## config.mk

```make
export PLATFORM = ihp-sg13g2
export DESIGN_NAME = mmio_seg_display
export DESIGN_NICKNAME = d
export VERILOG_FILES = /design/src/rtl/mmio_seg_pkg.sv /design/src/rtl/mmio_seg_display_seg_scan_timer.sv /design/src/rtl/mmio_seg_display.sv
export SDC_FILE = /design/constraint.sdc
export NUM_CORES = 1
export LEC_CHECK = 0
export BUFFER_PORTS_ARGS = -buffer_cell sg13g2_buf_2
export CAP_MARGIN = 20
export CORE_MARGIN = 17
export CORE_UTILIZATION = 35
export CTS_CLUSTER_SIZE = 7
export DETAILED_ROUTE_END_ITERATION = 10
export MAX_ROUTING_LAYER = Metal4
export SETUP_SLACK_MARGIN = 0.05
export SKIP_CTS_REPAIR_TIMING = 1
export SLEW_MARGIN = 20
export SYNTH_ARGS = -nofsm -noshare
export SYNTH_HDL_FRONTEND = slang
export SYNTH_SLANG_ARGS = --single-unit
export TNS_END_PERCENT = 50
```

## constraint.sdc

```tcl
create_clock -name clk -period 1.6 [get_ports clk]
set_input_delay 0 -clock clk [delete_from_list [all_inputs] [get_ports clk]]
set_output_delay 0 -clock clk [all_outputs]
set_load 0.03 [all_outputs]
```

## src/rtl/mmio_seg_pkg.sv

```systemverilog
// Shared constants, register-decode enum and hex-to-segment encoding for the
// memory-mapped 7-segment display peripheral.
package mmio_seg_pkg;

    localparam int CTRL_EN      = 0;
    localparam int CTRL_BLZ     = 1;
    localparam int CTRL_SEL_LSB = 4;
    localparam int CTRL_SEL_MSB = 7;

    localparam logic [31:0] CTRL_RESET = 32'h0000_0001;
    localparam logic [6:0]  SEG_BLANK  = 7'h7F;

    typedef enum logic [1:0] {
        REG_NONE,
        REG_DATA,
        REG_CTRL
    } reg_kind_e;

    // Active-low segment pattern {g,f,e,d,c,b,a} for one hex nibble.
    function automatic logic [6:0] hex_to_seg(input logic [3:0] nib);
        logic [6:0] s;
        case (nib)
            4'h0: s = 7'h40;
            4'h1: s = 7'h79;
            4'h2: s = 7'h24;
            4'h3: s = 7'h30;
            4'h4: s = 7'h19;
            4'h5: s = 7'h12;
            4'h6: s = 7'h02;
            4'h7: s = 7'h78;
            4'h8: s = 7'h00;
            4'h9: s = 7'h10;
            4'hA: s = 7'h08;
            4'hB: s = 7'h03;
            4'hC: s = 7'h46;
            4'hD: s = 7'h21;
            4'hE: s = 7'h06;
            default: s = 7'h0E;
        endcase
        return s;
    endfunction

endpackage

```

## src/rtl/mmio_seg_display_seg_scan_timer.sv

```systemverilog
// Digit-slot prescaler and digit index counter for the multiplexed display.
module seg_scan_timer
    import mmio_seg_pkg::*;
#(
    parameter int SCAN_DIV = 50000,
    parameter int N_DIGITS = 8,
    localparam int IW = (N_DIGITS > 1) ? $clog2(N_DIGITS) : 1
) (
    input  logic          clk,
    input  logic          rst,
    output logic [IW-1:0] idx
);

    localparam int PW = (SCAN_DIV > 1) ? $clog2(SCAN_DIV) : 1;

    logic [PW-1:0] presc;
    logic          slot_end;

    assign slot_end = (presc == PW'(SCAN_DIV - 1));

    // The scan keeps running even while the display is disabled.
    always_ff @(posedge clk) begin
        if (rst) begin
            presc <= '0;
            idx   <= '0;
        end else if (slot_end) begin
            presc <= '0;
            idx   <= (idx == IW'(N_DIGITS - 1)) ? '0 : idx + IW'(1);
        end else begin
            presc <= presc + PW'(1);
        end
    end

endmodule

```

## src/rtl/mmio_seg_display.sv

```systemverilog
// Store-snooping register bank with readback driving a time-multiplexed
// active-low 7-segment display of the selected channel's hex value.
module mmio_seg_display
    import mmio_seg_pkg::*;
#(
    parameter logic [31:0] BASE_ADDR  = 32'h8000_0000,
    parameter int          N_CH       = 4,
    parameter logic [31:0] CTRL_OFFS  = 32'h40,
    parameter logic [31:0] ALIAS_ADDR = 32'h8000_0064,
    parameter int          N_DIGITS   = 8,
    parameter int          SCAN_DIV   = 50000
) (
    input  logic                clk,
    input  logic                rst,
    input  logic [31:0]         mem_adr,
    input  logic [31:0]         mem_wdata,
    input  logic                wen,
    input  logic                ren,
    output logic [31:0]         rdata,
    output logic                rvalid,
    output logic [6:0]          seg,
    output logic [N_DIGITS-1:0] digit_n
);

    localparam int CW = (N_CH > 1) ? $clog2(N_CH) : 1;
    localparam int IW = (N_DIGITS > 1) ? $clog2(N_DIGITS) : 1;

    logic [31:0] data_q [N_CH];
    logic        ctrl_en;
    logic        ctrl_blz;
    logic [3:0]  ctrl_sel;

    reg_kind_e   hit_kind;
    logic [CW-1:0] hit_ch;
    logic [31:0] ctrl_rd;
    logic [31:0] rd_val;

    logic [IW-1:0]         idx;
    logic [31:0]           sel_val;
    logic                  sel_ok;
    logic [N_DIGITS*4-1:0] shown;
    logic [N_DIGITS-1:0]   upper_zero;
    logic [3:0]            nib;
    logic [6:0]            seg_d;
    logic [N_DIGITS-1:0]   digit_n_d;

    seg_scan_timer #(
        .SCAN_DIV (SCAN_DIV),
        .N_DIGITS (N_DIGITS)
    ) u_timer (
        .clk (clk),
        .rst (rst),
        .idx (idx)
    );

    // Exact address match; the legacy alias lands on DATA0.
    always_comb begin
        hit_kind = REG_NONE;
        hit_ch   = '0;
        if (mem_adr == ALIAS_ADDR) begin
            hit_kind = REG_DATA;
            hit_ch   = '0;
        end
        if (mem_adr == BASE_ADDR + CTRL_OFFS) begin
            hit_kind = REG_CTRL;
        end
        for (int i = 0; i < N_CH; i++) begin
            if (mem_adr == BASE_ADDR + 32'(4 * i)) begin
                hit_kind = REG_DATA;
                hit_ch   = CW'(i);
            end
        end
    end

    always_comb begin
        ctrl_rd                             = '0;
        ctrl_rd[CTRL_EN]                    = ctrl_en;
        ctrl_rd[CTRL_BLZ]                   = ctrl_blz;
        ctrl_rd[CTRL_SEL_MSB:CTRL_SEL_LSB]  = ctrl_sel;
        case (hit_kind)
            REG_DATA: rd_val = data_q[hit_ch];
            REG_CTRL: rd_val = ctrl_rd;
            default:  rd_val = '0;
        endcase
    end

    // Register file and read port; reads see pre-write contents.
    always_ff @(posedge clk) begin
        if (rst) begin
            for (int i = 0; i < N_CH; i++) begin
                data_q[i] <= '0;
            end
            ctrl_en  <= CTRL_RESET[CTRL_EN];
            ctrl_blz <= CTRL_RESET[CTRL_BLZ];
            ctrl_sel <= CTRL_RESET[CTRL_SEL_MSB:CTRL_SEL_LSB];
            rdata    <= '0;
            rvalid   <= 1'b0;
        end else begin
            if (wen) begin
                case (hit_kind)
                    REG_DATA: data_q[hit_ch] <= mem_wdata;
                    REG_CTRL: begin
                        ctrl_en  <= mem_wdata[CTRL_EN];
                        ctrl_blz <= mem_wdata[CTRL_BLZ];
                        ctrl_sel <= mem_wdata[CTRL_SEL_MSB:CTRL_SEL_LSB];
                    end
                    default: ;
                endcase
            end
            rvalid <= ren;
            if (ren) begin
                rdata <= rd_val;
            end
        end
    end

    // Pick the displayed nibble and decide leading-zero blanking.
    always_comb begin
        sel_ok  = (int'(ctrl_sel) < N_CH);
        sel_val = '0;
        if (sel_ok) begin
            sel_val = data_q[ctrl_sel[CW-1:0]];
        end
        shown = sel_val[N_DIGITS*4-1:0];
        nib   = '0;
        for (int i = 0; i < N_DIGITS; i++) begin
            upper_zero[i] = ((shown >> (4 * i)) == '0);
            if (idx == IW'(i)) begin
                nib = shown[4*i +: 4];
            end
        end

        digit_n_d = '1;
        seg_d     = SEG_BLANK;
        if (ctrl_en) begin
            digit_n_d = ~(N_DIGITS'(1) << idx);
            if (sel_ok && !(ctrl_blz && idx != '0 && upper_zero[idx])) begin
                seg_d = hex_to_seg(nib);
            end
        end
    end

    always_ff @(posedge clk) begin
        if (rst) begin
            seg     <= SEG_BLANK;
            digit_n <= '1;
        end else begin
            seg     <= seg_d;
            digit_n <= digit_n_d;
        end
    end

endmodule

```

## ihp-sg13g2_excerpts/config.mk

```make
# Excerpt of ihp-sg13g2/config.mk
# A value set with ?= is a default, which the design's own settings replace.
export DONT_USE_CELLS += \
sg13g2_lgcp_1 \
sg13g2_sighold \
sg13g2_slgcp_1 \
sg13g2_dfrbp_2
export MIN_ROUTING_LAYER    ?= Metal2
export MAX_ROUTING_LAYER    ?= Metal5
```

## ihp-sg13g2_excerpts/tech.lef

```lef
# Excerpt of ihp-sg13g2/lef/sg13g2_tech.lef
LAYER Metal2
  TYPE ROUTING ;
  DIRECTION VERTICAL ;
  PITCH 0.48 ;
  WIDTH 0.20 ;
END Metal2
LAYER Metal3
  TYPE ROUTING ;
  DIRECTION HORIZONTAL ;
  PITCH 0.42 ;
  WIDTH 0.20 ;
END Metal3
LAYER Metal4
  TYPE ROUTING ;
  DIRECTION VERTICAL ;
  PITCH 0.48 ;
  WIDTH 0.20 ;
END Metal4
LAYER Metal5
  TYPE ROUTING ;
  DIRECTION HORIZONTAL ;
  PITCH 0.42 ;
  WIDTH 0.20 ;
END Metal5
# Excerpt of ihp-sg13g2/lef/sg13g2_stdcell.lef
SITE CoreSite
  CLASS CORE ;
  SIZE 0.48 BY 3.78 ;
END CoreSite
```

## ihp-sg13g2_excerpts/setRC.tcl

```tcl
# Excerpt of ihp-sg13g2/setRC.tcl
# Resistance in kohm and capacitance in pF, per um of wire. Final timing uses extracted values instead.
set_layer_rc -layer Metal2 -resistance 2.53519E-03 -capacitance 1.69121E-04
set_layer_rc -layer Metal3 -resistance 1.54329E-03 -capacitance 1.82832E-04
set_layer_rc -layer Metal4 -resistance 6.31424E-04 -capacitance 1.66454E-04
set_layer_rc -layer Metal5 -resistance 6.84051E-04 -capacitance 8.57431E-05
set_wire_rc -signal -resistance 2.07259E-03 -capacitance 1.73072E-04
set_wire_rc -clock -resistance 2.48603E-03 -capacitance 1.44812E-04
```

## ihp-sg13g2_excerpts/cells.lib

```liberty
/* An excerpt, not the whole library; the values are those that the flow read. It holds, for a
   selection of cell families, the type with the most instances after synthesis (run 1). Some cells
   of the worst setup path after synthesis (run 1) are included. Some of that path's arcs have their
   delay table, with only the index points near the path's slews and loads. Of an arc's conditions,
   only those that set its delay on the path are kept. Further tables are examples, with their first
   few index points only. Other cells, attributes and tables are omitted. */
/* ihp-sg13g2/lib/sg13g2_stdcell_typ_1p20V_25C.lib */
library (sg13g2_stdcell_typ_1p20V_25C) {
  delay_model : table_lookup;
  capacitive_load_unit (1,pf);
  leakage_power_unit : "1pW";
  time_unit : "1ns";
  voltage_unit : "1V";
  nom_temperature : 25;
  nom_voltage : 1.2;
  operating_conditions (sg13g2_stdcell_typ_1p20V_25C) {
    process : 1;
    temperature : 25;
    voltage : 1.2;
  }
  power_lut_template (POWER_7x7ds1) {
    variable_1 : input_transition_time;
    variable_2 : total_output_net_capacitance;
  }
  lu_table_template (TIMING_DELAY_7x7ds1) {
    variable_1 : input_net_transition;
    variable_2 : total_output_net_capacitance;
  }
  power_lut_template (passive_POWER_7x1ds1) {
    variable_1 : input_transition_time;
  }
  cell (sg13g2_a22oi_1) {
    area : 10.8486;
    pin (Y) {
      direction : "output";
      function : "!((A1*A2)+(B1*B2))";
      max_capacitance : 0.3;
      timing () {
        related_pin : "A2";
        timing_sense : negative_unate;
        timing_type : combinational;
        when : "(A1 * B1)";
        cell_rise (TIMING_DELAY_7x7ds1) {
          index_1 ("0.0186, 0.0966");
          index_2 ("0.001, 0.0234, 0.039");
          values ( \
            "0.0613914, 0.19217, 0.281642", \
            "0.0914372, 0.225951, 0.315976" \
          );
        }
      }
    }
    pin (A1) {
      direction : "input";
      capacitance : 0.00310361;
    }
    pin (A2) {
      direction : "input";
      capacitance : 0.00309569;
    }
    pin (B1) {
      direction : "input";
      capacitance : 0.00303787;
    }
    pin (B2) {
      direction : "input";
      capacitance : 0.00301539;
    }
  }
  cell (sg13g2_dfrbpq_1) {
    area : 48.9888;
    cell_leakage_power : 510.516;
    pin (Q) {
      direction : "output";
      function : "IQ";
      max_capacitance : 0.3;
      timing () {
        related_pin : "CLK";
        timing_sense : non_unate;
        timing_type : rising_edge;
        cell_rise (TIMING_DELAY_7x7ds1) {
          index_1 ("0.0186, 0.0966, 0.174");
          index_2 ("0.001, 0.0234");
          values ( \
            "0.156312, 0.221556", \
            "0.193883, 0.259702", \
            "0.219552, 0.28525" \
          );
        }
      }
    }
    pin (CLK) {
      direction : "input";
      capacitance : 0.00276968;
      internal_power () {
        rise_power (passive_POWER_7x1ds1) {
          index_1 ("0.0186, 0.0966, 0.174");
          values ( \
            "0.0110468, 0.0106605, 0.0106869" \
          );
        }
      }
    }
    pin (D) {
      direction : "input";
      capacitance : 0.00141962;
    }
    pin (RESET_B) {
      direction : "input";
      capacitance : 0.00508666;
    }
    ff (IQ,IQN) {
      clear : "RESET_B'";
      clocked_on : "CLK";
      next_state : "D";
    }
  }
  cell (sg13g2_inv_1) {
    area : 5.4432;
    cell_leakage_power : 63.0032;
    pin (Y) {
      direction : "output";
      function : "!(A)";
      max_capacitance : 0.3;
    }
    pin (A) {
      direction : "input";
      capacitance : 0.00286745;
    }
  }
  cell (sg13g2_mux4_1) {
    area : 38.1024;
    pin (X) {
      direction : "output";
      function : "(A0*(!S0*!S1))+(A1*(S0*!S1))+(A2*(!S0*S1))+(A3*(S0*S1))";
      max_capacitance : 0.3;
      timing () {
        related_pin : "S0";
        timing_sense : negative_unate;
        timing_type : combinational;
        when : "(A2 * !A3 * S1)";
        cell_fall (TIMING_DELAY_7x7ds1) {
          index_1 ("0.0186, 0.0966");
          index_2 ("0.001, 0.0234");
          values ( \
            "0.194835, 0.275779", \
            "0.234428, 0.315231" \
          );
        }
      }
    }
    pin (A0) {
      direction : "input";
      capacitance : 0.0027824;
    }
    pin (A1) {
      direction : "input";
      capacitance : 0.00275974;
    }
    pin (A2) {
      direction : "input";
      capacitance : 0.00278105;
    }
    pin (A3) {
      direction : "input";
      capacitance : 0.00284281;
    }
    pin (S0) {
      direction : "input";
      capacitance : 0.00824878;
    }
    pin (S1) {
      direction : "input";
      capacitance : 0.00501805;
    }
  }
  cell (sg13g2_nand2_1) {
    area : 7.2576;
    cell_leakage_power : 81.2456;
    pin (Y) {
      direction : "output";
      function : "!(A*B)";
      max_capacitance : 0.3;
      internal_power () {
        related_pin : "B";
        rise_power (POWER_7x7ds1) {
          index_1 ("0.0186, 0.0966");
          index_2 ("0.001, 0.0234, 0.039");
          values ( \
            "0.00191815, 0.00206323, 0.00203896", \
            "0.00176814, 0.00192937, 0.00193448" \
          );
        }
      }
    }
    pin (A) {
      direction : "input";
      capacitance : 0.00288593;
    }
    pin (B) {
      direction : "input";
      capacitance : 0.00297812;
    }
  }
  cell (sg13g2_nand2b_1) {
    area : 9.072;
    pin (Y) {
      direction : "output";
      function : "!(!A_N*B)";
      max_capacitance : 0.3;
      timing () {
        related_pin : "A_N";
        timing_sense : positive_unate;
        timing_type : combinational;
        cell_rise (TIMING_DELAY_7x7ds1) {
          index_1 ("0.0186, 0.0966");
          index_2 ("0.001, 0.0234");
          values ( \
            "0.0520899, 0.117563", \
            "0.0854411, 0.151485" \
          );
        }
      }
    }
    pin (A_N) {
      direction : "input";
      capacitance : 0.00224218;
    }
    pin (B) {
      direction : "input";
      capacitance : 0.00302537;
    }
  }
  cell (sg13g2_nor2_1) {
    area : 7.2576;
    pin (Y) {
      direction : "output";
      function : "!(A+B)";
      max_capacitance : 0.3;
      timing () {
        related_pin : "B";
        timing_sense : negative_unate;
        timing_type : combinational;
        cell_fall (TIMING_DELAY_7x7ds1) {
          index_1 ("0.0186, 0.0966, 0.174");
          index_2 ("0.001, 0.0234, 0.039");
          values ( \
            "0.0219387, 0.0737406, 0.108211", \
            "0.0431965, 0.119781, 0.157191", \
            "0.0545436, 0.154157, 0.198188" \
          );
        }
      }
    }
    pin (A) {
      direction : "input";
      capacitance : 0.00304068;
    }
    pin (B) {
      direction : "input";
      capacitance : 0.00291906;
    }
  }
  cell (sg13g2_o21ai_1) {
    area : 9.072;
    cell_leakage_power : 126.64;
    pin (Y) {
      direction : "output";
      function : "!((A1+A2)*B1)";
      max_capacitance : 0.3;
    }
    pin (A1) {
      direction : "input";
      capacitance : 0.00337155;
    }
    pin (A2) {
      direction : "input";
      capacitance : 0.0033406;
    }
    pin (B1) {
      direction : "input";
      capacitance : 0.00320963;
    }
  }
}
```

Word level (Yosys, flattened, before mapping):

Memories as Yosys holds them, arrays and structs flattened. A register that Yosys moved wholly into a read port is not among the register bits.
Index checks and enable logic that the tools add are counted.

* mux-type cells: 33
* eq/ne operators: 16
* bitwise gates (word level): 3
* shift operators: 1
* add/sub/neg operators: 2
* magnitude comparators: 2
* reductions and logical operators: 19

Operators by type and width (count)
* $logic_not 32->1: 8
* $eq 32x32->1 const B: 6
* $mux 32: 2
* $pmux 32 s2: 1
* $mux 4: 8
* $reduce_or 32->1: 1
* $mux 2: 10
* $add 16x1->16 const B: 1
* $eq 16x16->1 const B: 1
* $eq 3x3->1 const B: 4
* $mux 1: 10
* $not 8->8: 1
* $shl 1x3->8 const A: 1
* $eq 3x2->1 const B: 2
* $lt 3x4->1 const B: 1
* $lt 4x3->1 const B: 1
* $reduce_or 2->1: 2
* $add 3x1->3 const B: 1
* $bmux 1 s3: 1
* $eq 3x1->1 const B: 1
* $logic_and 1x1->1: 3
* $logic_not 3->1: 1
* $mux 3: 1
* $reduce_bool 3->1: 1
* other kinds (6): 7

* memories kept: 2
* memory bits (read-only): 112
* register bits: 66
* output and inout port bits: 48
* bits in writable memories: 128
* input port bits: 68
* logic and storage cells: 86

Memory list
* data_q: depth 4, width 32, read ports 2, clocked after Yosys merged registers in 1, write ports 4, RTL line mmio_seg_display.sv:28 `logic [31:0] data_q [N_CH];`
* (no name shown): depth 16, width 7, read ports 1, clocked after Yosys merged registers in 1, write ports 0, RTL line mmio_seg_pkg.sv:22 `case (nib)`

Longest topological paths before layout:

Gate-level depths: netlist (run 1).

* word-level depth: 14
* mapped depth: 10
* gate-level depth less buffers: 7

By module:

From an unflattened synthesis (run 1), not the netlist that was laid out.

* cells, all modules: 1070
* area, all modules: 19906.6 um^2

Modules (own cells, without submodules)
* mmio_seg_display: area an instance 18090.4 um^2, sequential area each 9013.9 um^2, cells each 970, times used 1
* seg_scan_timer: area an instance 1816.2 um^2, sequential area each 930.8 um^2, cells each 100, times used 1

Least setup slack after synthesis (run 1):

OpenSTA, ideal clock, no wires.

* path kind: reg-to-reg
* start point: register with a tool-made name
* end point: register seg[2]
* library setup time: 0.125 ns
* period minus slack after synthesis: 1.468 ns
* arrival time: 1.343 ns
* slack: 0.132 ns
* stages on the path, launching flop included: 10
* data required time: 1.475 ns
* buffers on the path: 2
* path through: dfrbpq_1 -> buf_16 -> buf_16 -> mux4_1 -> a22oi_1 -> nor2_1 -> nor4_2 -> nor2b_2 -> nand2b_1 -> nand3_1

RTL lines
* end, declared: RTL line mmio_seg_display.sv:21 `output logic [6:0] seg,`

Use of the excerpt's cells after synthesis (run 1):

Cells by type
* nand2_1: count 244, area 1770.9 um^2
* dfrbpq_1: count 203, area 9944.7 um^2
* o21ai_1: count 135, area 1224.7 um^2
* inv_1: count 66, area 359.3 um^2
* mux4_1: count 64, area 2438.6 um^2
* a22oi_1: count 49, area 531.6 um^2
* nor2_1: count 46, area 333.8 um^2
* nand2b_1: count 10, area 90.7 um^2
* other types (27): count 231, area 2607.3 um^2
* all cells: count 1048, area 19301.5 um^2

Worst setup path after synthesis (run 1), arc by arc:

OpenSTA, ideal clock, no wires.

* path kind: reg-to-reg
* launch clock arrival: 0.0000 ns

Arc by arc
* dfrbpq_1: arc CLK->Q, edge in and out rise->rise, slew at the input 0.0000 ns, fanout 1, load 0.0173 pF, arc delay 0.1948 ns, output arrival 0.1948 ns
* buf_16: arc A->X, edge in and out rise->rise, slew at the input 0.0798 ns, fanout 5, load 0.0717 pF, arc delay 0.0997 ns, output arrival 0.2945 ns
* buf_16: arc A->X, edge in and out rise->rise, slew at the input 0.0342 ns, fanout 10, load 0.0983 pF, arc delay 0.0828 ns, output arrival 0.3774 ns
* mux4_1: arc S0->X, edge in and out rise->fall, slew at the input 0.0387 ns, fanout 2, load 0.0060 pF, arc delay 0.2231 ns, output arrival 0.6005 ns
* a22oi_1: arc A2->Y, edge in and out fall->rise, slew at the input 0.0477 ns, fanout 1, load 0.0030 pF, arc delay 0.0844 ns, output arrival 0.6848 ns
* nor2_1: arc B->Y, edge in and out rise->fall, slew at the input 0.0693 ns, fanout 1, load 0.0057 pF, arc delay 0.0501 ns, output arrival 0.7349 ns
* nor4_2: arc B->Y, edge in and out fall->rise, slew at the input 0.0347 ns, fanout 9, load 0.0264 pF, arc delay 0.2642 ns, output arrival 0.9992 ns
* nor2b_2: arc B_N->Y, edge in and out rise->rise, slew at the input 0.2786 ns, fanout 4, load 0.0115 pF, arc delay 0.1982 ns, output arrival 1.1974 ns
* nand2b_1: arc A_N->Y, edge in and out rise->rise, slew at the input 0.0699 ns, fanout 1, load 0.0031 pF, arc delay 0.0802 ns, output arrival 1.2776 ns
* nand3_1: arc C->Y, edge in and out rise->fall, slew at the input 0.0343 ns, fanout 1, load 0.0014 pF, arc delay 0.0649 ns, output arrival 1.3425 ns

* arrival time: 1.3425 ns
* data required time: 1.4747 ns
* slack: 0.1322 ns

==> results.txt, run 1 <==
post-synthesis compound-gate area fraction = 0.09569
Int Power = 10280 uW
CP Max Fanout = 8
# setup viols final = 3
Sw Share = 0.1489
IO Count = 116
DRT antenna net count = 0
Power Density = 487.5 nW/um2
number of global-route vias before repair = 8951
DRT iter0 DRCs = 559
Maximum Capacitance Violations = 0
Final TNS setup = -0.1003 ns
max-fanout violation count = 0
flop2flop setup slack = -0.06 ns
Synth cell types = 35
number of buffers created by CTS = 38
crit path time final = 1.655 ns
H-tree depth = 3
worst slew pin tran = 0.3656 ns
maximum number of pins on one net before global-route repair = 9
Gate power share = 0.026
share of cells above drive strength 1 = 0.1582
FF-to-FF End = seg[4]
multi-input logic area = 8158 um2
Clk pwr share = 0.406
crit share post-route = 1.035
xor and xnor fraction of the mapped netlist area = 0.01429
CP endpoint kind = register
Hold Path Depth = 4
Post-Route WL = 42.21 mm
max-slew violations = 0
CP arrival = 1.83 ns
sw power = 1798 uW
Reg clk slew, reported paths = 0.03 ns
Max transition margin = 0.8542
Data required, critical path = 1.77 ns
Yosys reg bits = 203
Total GRT Usage = 0.1032
layout net count = 1571
worst path bufs/invs = 3
Metal3 wire len = 19.00 mm
DRT Pass-1 Iters = 5
failing checks = negative setup slack
slowest CP cell = mux4_1
Post-DP HPWL = 33.30 mm
crit path cell chain = buf_2 -> buf_16 -> mux4_1 -> a22oi_1 -> nor2_2 -> nor4_2 -> buf_1 -> nand2b_1 -> a21o_1 -> nand3_1
Worst Hold Class = in2reg
Die X = 268.8 um
Core Box Area = 54010 um2
synthesized area = 19300 um2
Starting Density = 0.3574
VDD IR max = 14.17 mV
kind of critical path = reg2reg
main combinational cell family by area after synthesis = simple AND/OR/NAND/NOR gates
Register Area = 9947 um2
DR DRC count = 0
DR WL/cell = 28.06 um
Seq pwr share = 0.568
crit start category = register
Clock Skews = 0.006373 ns
die area = 72280 um2
Metal4 WL = 1.328 mm
Ys Warns = 1
CTS max path bufs = 3
Area Overhead vs Synth = 28.38%
initial antenna violation count = 0
Die H = 268.8 um
vias per cell = 5.824
final hold violations = 0
worst hold endpoint = rdata[30]
GP Congestion = 0.5848
TritonCTS Sinks = 203
number of port buffers = 115
leakage = 1.974 uW
reg2reg path depth = 10
WL Metal2 = 21.88 mm
# rows = 61
CTS tree = done
PnR worst setup slack = -0.05542 ns
post-synthesis mux area share = 0.1348
worst hold start = ren
fill count = 3161
post-layout util = 0.4588
Synth Instances = 1048
RSZ-0062 raised after global routing = yes
post-synthesis simple-gate area fraction = 0.1732
Clock Latency Late Sink = 0.29 ns
slowest stage delay, CP = 0.26 ns
clock root cell = buf_8
Vias = 8759
worst hold slack = 0.01396 ns
Tap Cells = 0
Peak Freq = 604.1 MHz
outcome = finished with violations
global route total overflow = 0
Synth Area per Inst = 18.42 um2
register area share after synthesis = 0.5152
ANT cells = 0
delay-heaviest family, CP = simple AND/OR/NAND/NOR gates
first-pass GRT wire length = 63.38 mm
## synthesized netlist by cell type
cell | n | area (um2)
a21o_1 | 2 | 25.40
a21oi_1 | 4 | 36.29
a221oi_1 | 2 | 29.03
a22oi_1 | 49 | 531.6
and2_1 | 13 | 117.9
and3_1 | 3 | 38.10
and4_1 | 5 | 72.58
buf_1 | 45 | 326.6
buf_16 | 4 | 181.4
buf_2 | 24 | 217.7
buf_4 | 12 | 174.2
buf_8 | 1 | 23.59
dfrbpq_1 | 203 | 9945
inv_1 | 66 | 359.3
mux2_1 | 9 | 163.3
mux4_1 | 64 | 2439
nand2_1 | 244 | 1771
nand2b_1 | 10 | 90.72
nand3_1 | 22 | 199.6
nand3b_1 | 4 | 50.80
nand4_1 | 13 | 141.5
nor2_1 | 46 | 333.8
nor2_2 | 1 | 10.89
nor2b_1 | 11 | 99.79
nor2b_2 | 1 | 12.70
nor3_1 | 5 | 45.36
nor3_2 | 2 | 32.66
nor4_1 | 19 | 206.8
nor4_2 | 2 | 43.55
o21ai_1 | 135 | 1225
or2_1 | 5 | 45.36
or4_1 | 2 | 29.03
tiehi | 1 | 7.258
xnor2_1 | 9 | 130.6
xor2_1 | 10 | 145.2
## logic make-up (layout without fill, tap and decap cells)
family | count (synthesis) | count (layout)
buffers and inverters | 152 | 406
AND/OR/NAND/NOR | 408 | 408
flip-flops | 203 | 203
AO/OA/AOI/OAI | 192 | 192
multiplexers | 73 | 73
other | 1 | 203
XOR/XNOR | 19 | 19
## worst max-delay path by stage
stage,startpoint,endpoint,depth (start not counted)
after global routing,register,seg[4],10
after CTS,register,seg[1],11
after global placement,register,seg[3],9
final,register,seg[4],10
after floorplan,register,seg[2],9
after detailed placement,register,seg[1],11
## layout make-up
type,count,area share
Timing Repair Buffer,299,0.1283
Clock buffer,41,0.06714
Inverter,66,0.01450
Sequential cell,203,0.4014
Tie cell,203,0.05945
Multi-Input combinational cell,692,0.3292
## worst reg2reg max path: cells and delay by family, from the launching register on
kind | cells | stage delay [ns]
flip-flops | 1 | 0.19
buffers and inverters | 3 | 0.35
multiplexers | 1 | 0.26
AND/OR/NAND/NOR | 4 | 0.46
AO/OA/AOI/OAI | 2 | 0.28
## per-stage QoR
step                      instances  total power [uW]  cell area (um2)  worst slack (ns)
final                          1504             12080            24780          -0.05542
after global routing           1504             12350            24780           -0.1308
after CTS                      1446             12070            23870          -0.07443
after detailed placement       1405              7167            22210          -0.05235
after global placement         1405              7165            22210          -0.03248
after floorplan                1250              7033            20770            0.1322
## power by group through the flow
stage	sequential (uW)	clock (uW)	combinational, uW
global route	6860	5140	345
CTS	6860	4960	252
finish	6860	4910	308
detailed placement	6920	0	251
global placement	6920	0	249
floorplan	6920	0	110
## placed cells by master (no fill, tap or decap), drive strengths merged, types with 12 or more instances in the layout
cell and count:
buf 308, nand2 244, tiehi 203, dfrbpq 203, o21ai 135, inv 66, mux4 64, a22oi 49
nor2 47, dlygate4sd3 32, nand3 22, nor4 21, and2 13, nand4 13, nor2b 12
## routing by layer
layer,global-route usage,vias to the layer above,part of all wire
Metal5,-,-,0
Metal4,0.001841,0,0.031
Metal3,0.1251,220,0.45
Metal2,0.1769,3966,0.52
Metal1,-,4573,-
## state kept, by name, indices dropped and copies added (netlist names), named ones only
signal         cells
rdata             32
ctrl_en            1
u_timer.idx        3
seg                7
rvalid             1
ctrl_sel           4
u_timer.presc     16
data_q           128
ctrl_blz           1
digit_n            8
(Power assumes the default switching activity.)
==> run 2: changes to the inputs <==
--- a/config.mk
+++ b/config.mk
@@ -7,7 +7,7 @@
 export LEC_CHECK = 0
 export BUFFER_PORTS_ARGS = -buffer_cell sg13g2_buf_2
 export CAP_MARGIN = 20
-export CORE_MARGIN = 17
+export CORE_MARGIN = 20
 export CORE_UTILIZATION = 35
 export CTS_CLUSTER_SIZE = 7
 export DETAILED_ROUTE_END_ITERATION = 10
==> run 2 against run 1 <==
Net effect: critical path type unchanged; clock skew increased by 0.0035 ns; cell area about the same; maximum frequency increased by 1.2%; hold slack improved by 0.052 ns; count of clock-buffer cells in the layout unchanged; worst setup slack improved by 0.020 ns; sequential cell count unchanged; largest cell class unchanged; critical path depth unchanged; the flow still finishes with violations (negative setup slack); clock power about the same; power about the same; sequential share of layout area about the same.
==> results.txt, run 2 (synthesized netlist as in run 1, its figures left out) <==
Post-DP HPWL = 34.05 mm
Area Overhead vs Synth = 28.40%
post-route cell area = 24790 um2
TritonCTS Sinks = 203
Starting Density = 0.3574
most frequent cells in the layout = nand2_1, tiehi, dfrbpq_1, buf_2, o21ai_1
Largest Register = data_q
vias per cell = 5.811
Tap Cells = 0
share of cells above drive strength 1 = 0.1542
die area = 75540 um2
outcome = finished with violations
VDD IR max = 10.16 mV
max reg flops = 128
H-tree depth = 3
clock root cell = buf_8
CP arrival = 1.79 ns
leakage = 1.982 uW
Metal4 WL = 1.202 mm
DRT iter0 DRCs = 393
number of port buffers = 115
kind of critical path = reg2reg
Maximum Capacitance Violations = 0
Total GRT Usage = 0.1011
CTS tree = done
number of global-route vias before repair = 9025
DRT Pass-1 Iters = 5
flop2flop setup slack = -0.04 ns
Clock Skews = 0.009905 ns
max-slew violations = 0
number of buffers created by CTS = 38
crit path time final = 1.636 ns
crit start category = register
# setup viols final = 6
Max transition margin = 0.8610
Final TNS setup = -0.1045 ns
worst slew pin tran = 0.3485 ns
worst hold slack = 0.06607 ns
WL Metal2 = 22.44 mm
initial antenna violation count = 0
DP Area = 22380 um2
FF-to-FF End = seg[1]
layout net count = 1572
DR DRC count = 0
Peak Freq = 611.3 MHz
Die X = 274.8 um
PnR worst setup slack = -0.03574 ns
crit share post-route = 1.022
CP Max Fanout = 7
fill count = 3123
Hold Path Depth = 4
IO Count = 116
DRT antenna net count = 0
worst hold start = mem_adr[5]
Reg clk slew, reported paths = 0.02 ns
DR WL/cell = 28.35 um
Worst Hold Class = in2reg
worst hold endpoint = rdata[0]
Clock Latency Late Sink = 0.30 ns
Core Box Area = 54010 um2
Post-Route WL = 42.67 mm
maximum number of pins on one net before global-route repair = 9
Power Density = 487.8 nW/um2
RSZ-0062 raised after global routing = yes
commonest non-fill, non-tap cell in the layout = nand2_1
reg2reg path depth = 10
final hold violations = 0
CP endpoint kind = register
# rows = 61
global route total overflow = 0
Die H = 274.8 um
max-fanout violation count = 0
Data required, critical path = 1.76 ns
first-pass GRT wire length = 64.60 mm
ANT cells = 0
failing checks = negative setup slack
Vias = 8745
GP Congestion = 0.6405
CTS max path bufs = 3
biggest regs = data_q (128), rdata (32), u_timer.presc (16)
Post-Place Cells = 1421
Cell Count, Final, Fillers Out = 1505
Metal3 wire len = 19.02 mm
run 2: changes by cell type in the layout (fill, tap and decap cells not counted), sizes merged:
cell	previous run	this run
dlygate4sd3	32	33
run 2: per-layer routing:
layer / up-vias / GRT usage / part of all wire
Metal5: - / - / 0
Metal4: 0 / 0.0009632 / 0.028
Metal3: 184 / 0.1186 / 0.45
Metal2: 3985 / 0.1790 / 0.53
Metal1: 4576 / - / -
run 2: final cells by class:
type	instances	area (um2)	area share
clock buffer	41	1664	0.06713
inverter	66	359.3	0.01449
multi-input combinational	692	8119	0.3276
sequential	203	9948	0.4014
tie	203	1473	0.05944
timing repair buffer	300	3222	0.1300
run 2: worst max path at each step:
stage,startpoint,to,slack (ns)
3_3_place_gp,register,seg[1],-0.05
3_5_place_dp,register,seg[1],-0.1
6_report,register,seg[1],-0.04
4_1_cts,register,seg[1],-0.12
2_1_floorplan,register,seg[2],0.13
5_1_grt,register,seg[0],-0.1
run 2: critical path, cell delays in order, from the launching register on:
cell,delay [ns]
dfrbpq_2,0.22
buf_4,0.15
mux4_1,0.28
a22oi_1,0.10
nor2b_1,0.06
nor4_2,0.19
buf_2,0.17
buf_8,0.09
nor2b_2,0.04
a22oi_1,0.09
nand3_1,0.10
run 2: metrics by stage:
stage | setup WS (ns) | util | power (uW)
after floorplan | 0.1322 | - | 7033
after global routing | -0.09588 | 0.4589 | 12360
after global placement | -0.05375 | 0.4141 | 7164
after CTS | -0.1193 | 0.4452 | 12070
final | -0.03574 | 0.4589 | 12090
after detailed placement | -0.09776 | 0.4144 | 7167
run 2: report_power, final:
part	internal, uW	switching, uW
registers	6860	5.43
logic	118	194
clock network	3310	1610
total	10300	1810
==> run 3: changes to the inputs <==
--- a/config.mk
+++ b/config.mk
@@ -9,9 +9,11 @@
 export CAP_MARGIN = 20
 export CORE_MARGIN = 20
 export CORE_UTILIZATION = 35
+export CTS_BUF_LIST = sg13g2_buf_4
 export CTS_CLUSTER_SIZE = 7
 export DETAILED_ROUTE_END_ITERATION = 10
 export MAX_ROUTING_LAYER = Metal4
+export RECOVER_POWER = 50
 export SETUP_SLACK_MARGIN = 0.05
 export SKIP_CTS_REPAIR_TIMING = 1
 export SLEW_MARGIN = 20
==> run 3 against run 2 <==
Net effect: the run still ends with negative setup slack unresolved; via count down 0.15%; largest cell class unchanged; clock skew is 0.013 ns higher; wire length decreased by 0.53%; critical path type unchanged; critical endpoint unchanged.
==> results.txt, run 3 (synthesized netlist as in run 1, its figures left out) <==
max reg flops = 128
Int Power = 8109 uW
Clock Skews = 0.02254 ns
CP Max Fanout = 7
clock root cell = buf_4
Clk pwr share = 0.257
GP Congestion = 0.6405
fill count = 3245
IO Count = 116
crit share post-route = 1.029
total chip power = 9601 uW
initial antenna violation count = 0
Total GRT Usage = 0.1008
multi-input logic area = 8123 um2
Register Area = 9948 um2
Die H = 274.8 um
leakage = 1.997 uW
Tap Cells = 0
DRT antenna net count = 0
die area = 75540 um2
CTS tree = done
Vias = 8732
commonest non-fill, non-tap cell in the layout = nand2_1
# rows = 61
vias per cell = 5.678
TritonCTS Sinks = 203
Peak Freq = 607.6 MHz
Sw Share = 0.1552
DR DRC count = 0
post-layout util = 0.4394
DRT Pass-1 Iters = 4
Area Overhead vs Synth = 22.94%
crit path cell chain = buf_4 -> mux4_1 -> a22oi_1 -> nor2b_1 -> nor4_2 -> buf_2 -> buf_2 -> nor2b_2 -> a22oi_1 -> nand3_1
Reg clk slew, reported paths = 0.05 ns
sw power = 1490 uW
Gate power share = 0.032
kind of critical path = reg2reg
slowest CP cell = mux4_1
ANT cells = 0
Core Box Area = 54010 um2
Post-DP HPWL = 34.05 mm
number of buffers created by CTS = 46
final hold violations = 0
worst path bufs/invs = 3
global route total overflow = 0
biggest regs = data_q (128), rdata (32), u_timer.presc (16)
delay-heaviest family, CP = buffers and inverters
VDD IR max = 14.48 mV
CP endpoint kind = register
number of port buffers = 115
Post-Route WL = 42.44 mm
Largest Register = data_q
RSZ-0062 raised after global routing = yes
crit path time final = 1.646 ns
Worst Hold Class = in2reg
PnR worst setup slack = -0.04593 ns
Die X = 274.8 um
CP arrival = 1.89 ns
first-pass GRT wire length = 64.45 mm
Maximum Capacitance Violations = 0
Data required, critical path = 1.85 ns
DR WL/cell = 27.60 um
Power Density = 404.6 nW/um2
Clock Latency Late Sink = 0.39 ns
Seq pwr share = 0.711
# setup viols final = 6
maximum number of pins on one net before global-route repair = 9
Max transition margin = 0.8565
worst slew pin tran = 0.3599 ns
Starting Density = 0.3574
CTS max path bufs = 3
DRT iter0 DRCs = 353
layout net count = 1583
share of cells above drive strength 1 = 0.1138
failing checks = negative setup slack
outcome = finished with violations
slowest stage delay, CP = 0.29 ns
max-fanout violation count = 0
crit start category = register
max-slew violations = 0
DP Area = 22380 um2
post-route cell area = 23730 um2
H-tree depth = 3
most frequent cells in the layout = nand2_1, tiehi, dfrbpq_1, buf_1, o21ai_1
number of global-route vias before repair = 9063
==> run 3: changes by cell type in the layout (fill, tap and decap cells not counted), sizes merged <==
cell,previous run,this run
inv,66,88
buf,308,316
dlygate4sd3,33,36
==> run 3: path summary, 6_finish.rpt <==
| kind | start | to | slack (ns) | depth (start not counted) |
|---|---|---|---|---|
| worst max-delay path | register | seg[1] | -0.05 | 10 |
| worst min-delay path | mem_adr[6] | rdata[0] | 0.01 | 5 |
| worst max register to register | register | seg[1] | -0.05 | 10 |
| worst min register to register | rdata[20] | rdata[20] | 0.28 | 2 |
==> run 3: area by class of cell <==
class,count,area share
clock buffer,49,0.02997
clock inverter,22,0.005581
inverter,66,0.01514
multi-input combinational,692,0.3423
sequential,203,0.4192
tie,203,0.06208
timing repair buffer,303,0.1258
==> run 3: layer usage <==
metal / wire (um) / vias to the layer above / global-route usage
Metal1: - / 4612 / -
Metal2: 22390 / 3979 / 0.1759
Metal3: 19210 / 141 / 0.1207
Metal4: 851 / 0 / 0.0003966
Metal5: 0 / - / -
==> run 3: power by group through the flow <==
stage / Sequential, uW / Combinational (uW) / Clock [uW]
after floorplan: 6920 / 110 / 0
after global placement: 6910 / 249 / 0
after detailed placement: 6910 / 252 / 0
after CTS: 6820 / 253 / 2500
after global routing: 6810 / 347 / 2730
final: 6820 / 311 / 2470
==> run 3: worst register-to-register path, stage by stage, from the launching register on <==
cell and delay, ns:
dfrbpq_2 0.24, buf_4 0.15, mux4_1 0.29, a22oi_1 0.10, nor2b_1 0.07, nor4_2 0.17
buf_2 0.15, buf_2 0.10, nor2b_2 0.05, a22oi_1 0.09, nand3_1 0.09
==> run 3: metrics by stage <==
stage | hold slack, ns | std cells | setup WS [ns] | TNS [ns]
global placement | 0.1835 | 1419 | -0.05375 | -0.1688
global route | 0.0001203 | 1538 | -0.1116 | -0.6719
floorplan | 0.06149 | 1250 | 0.1322 | 0
CTS | -0.2314 | 1492 | -0.1358 | -0.6808
detailed placement | 0.1911 | 1421 | -0.09776 | -0.4038
finish | 0.01234 | 1538 | -0.04593 | -0.1589
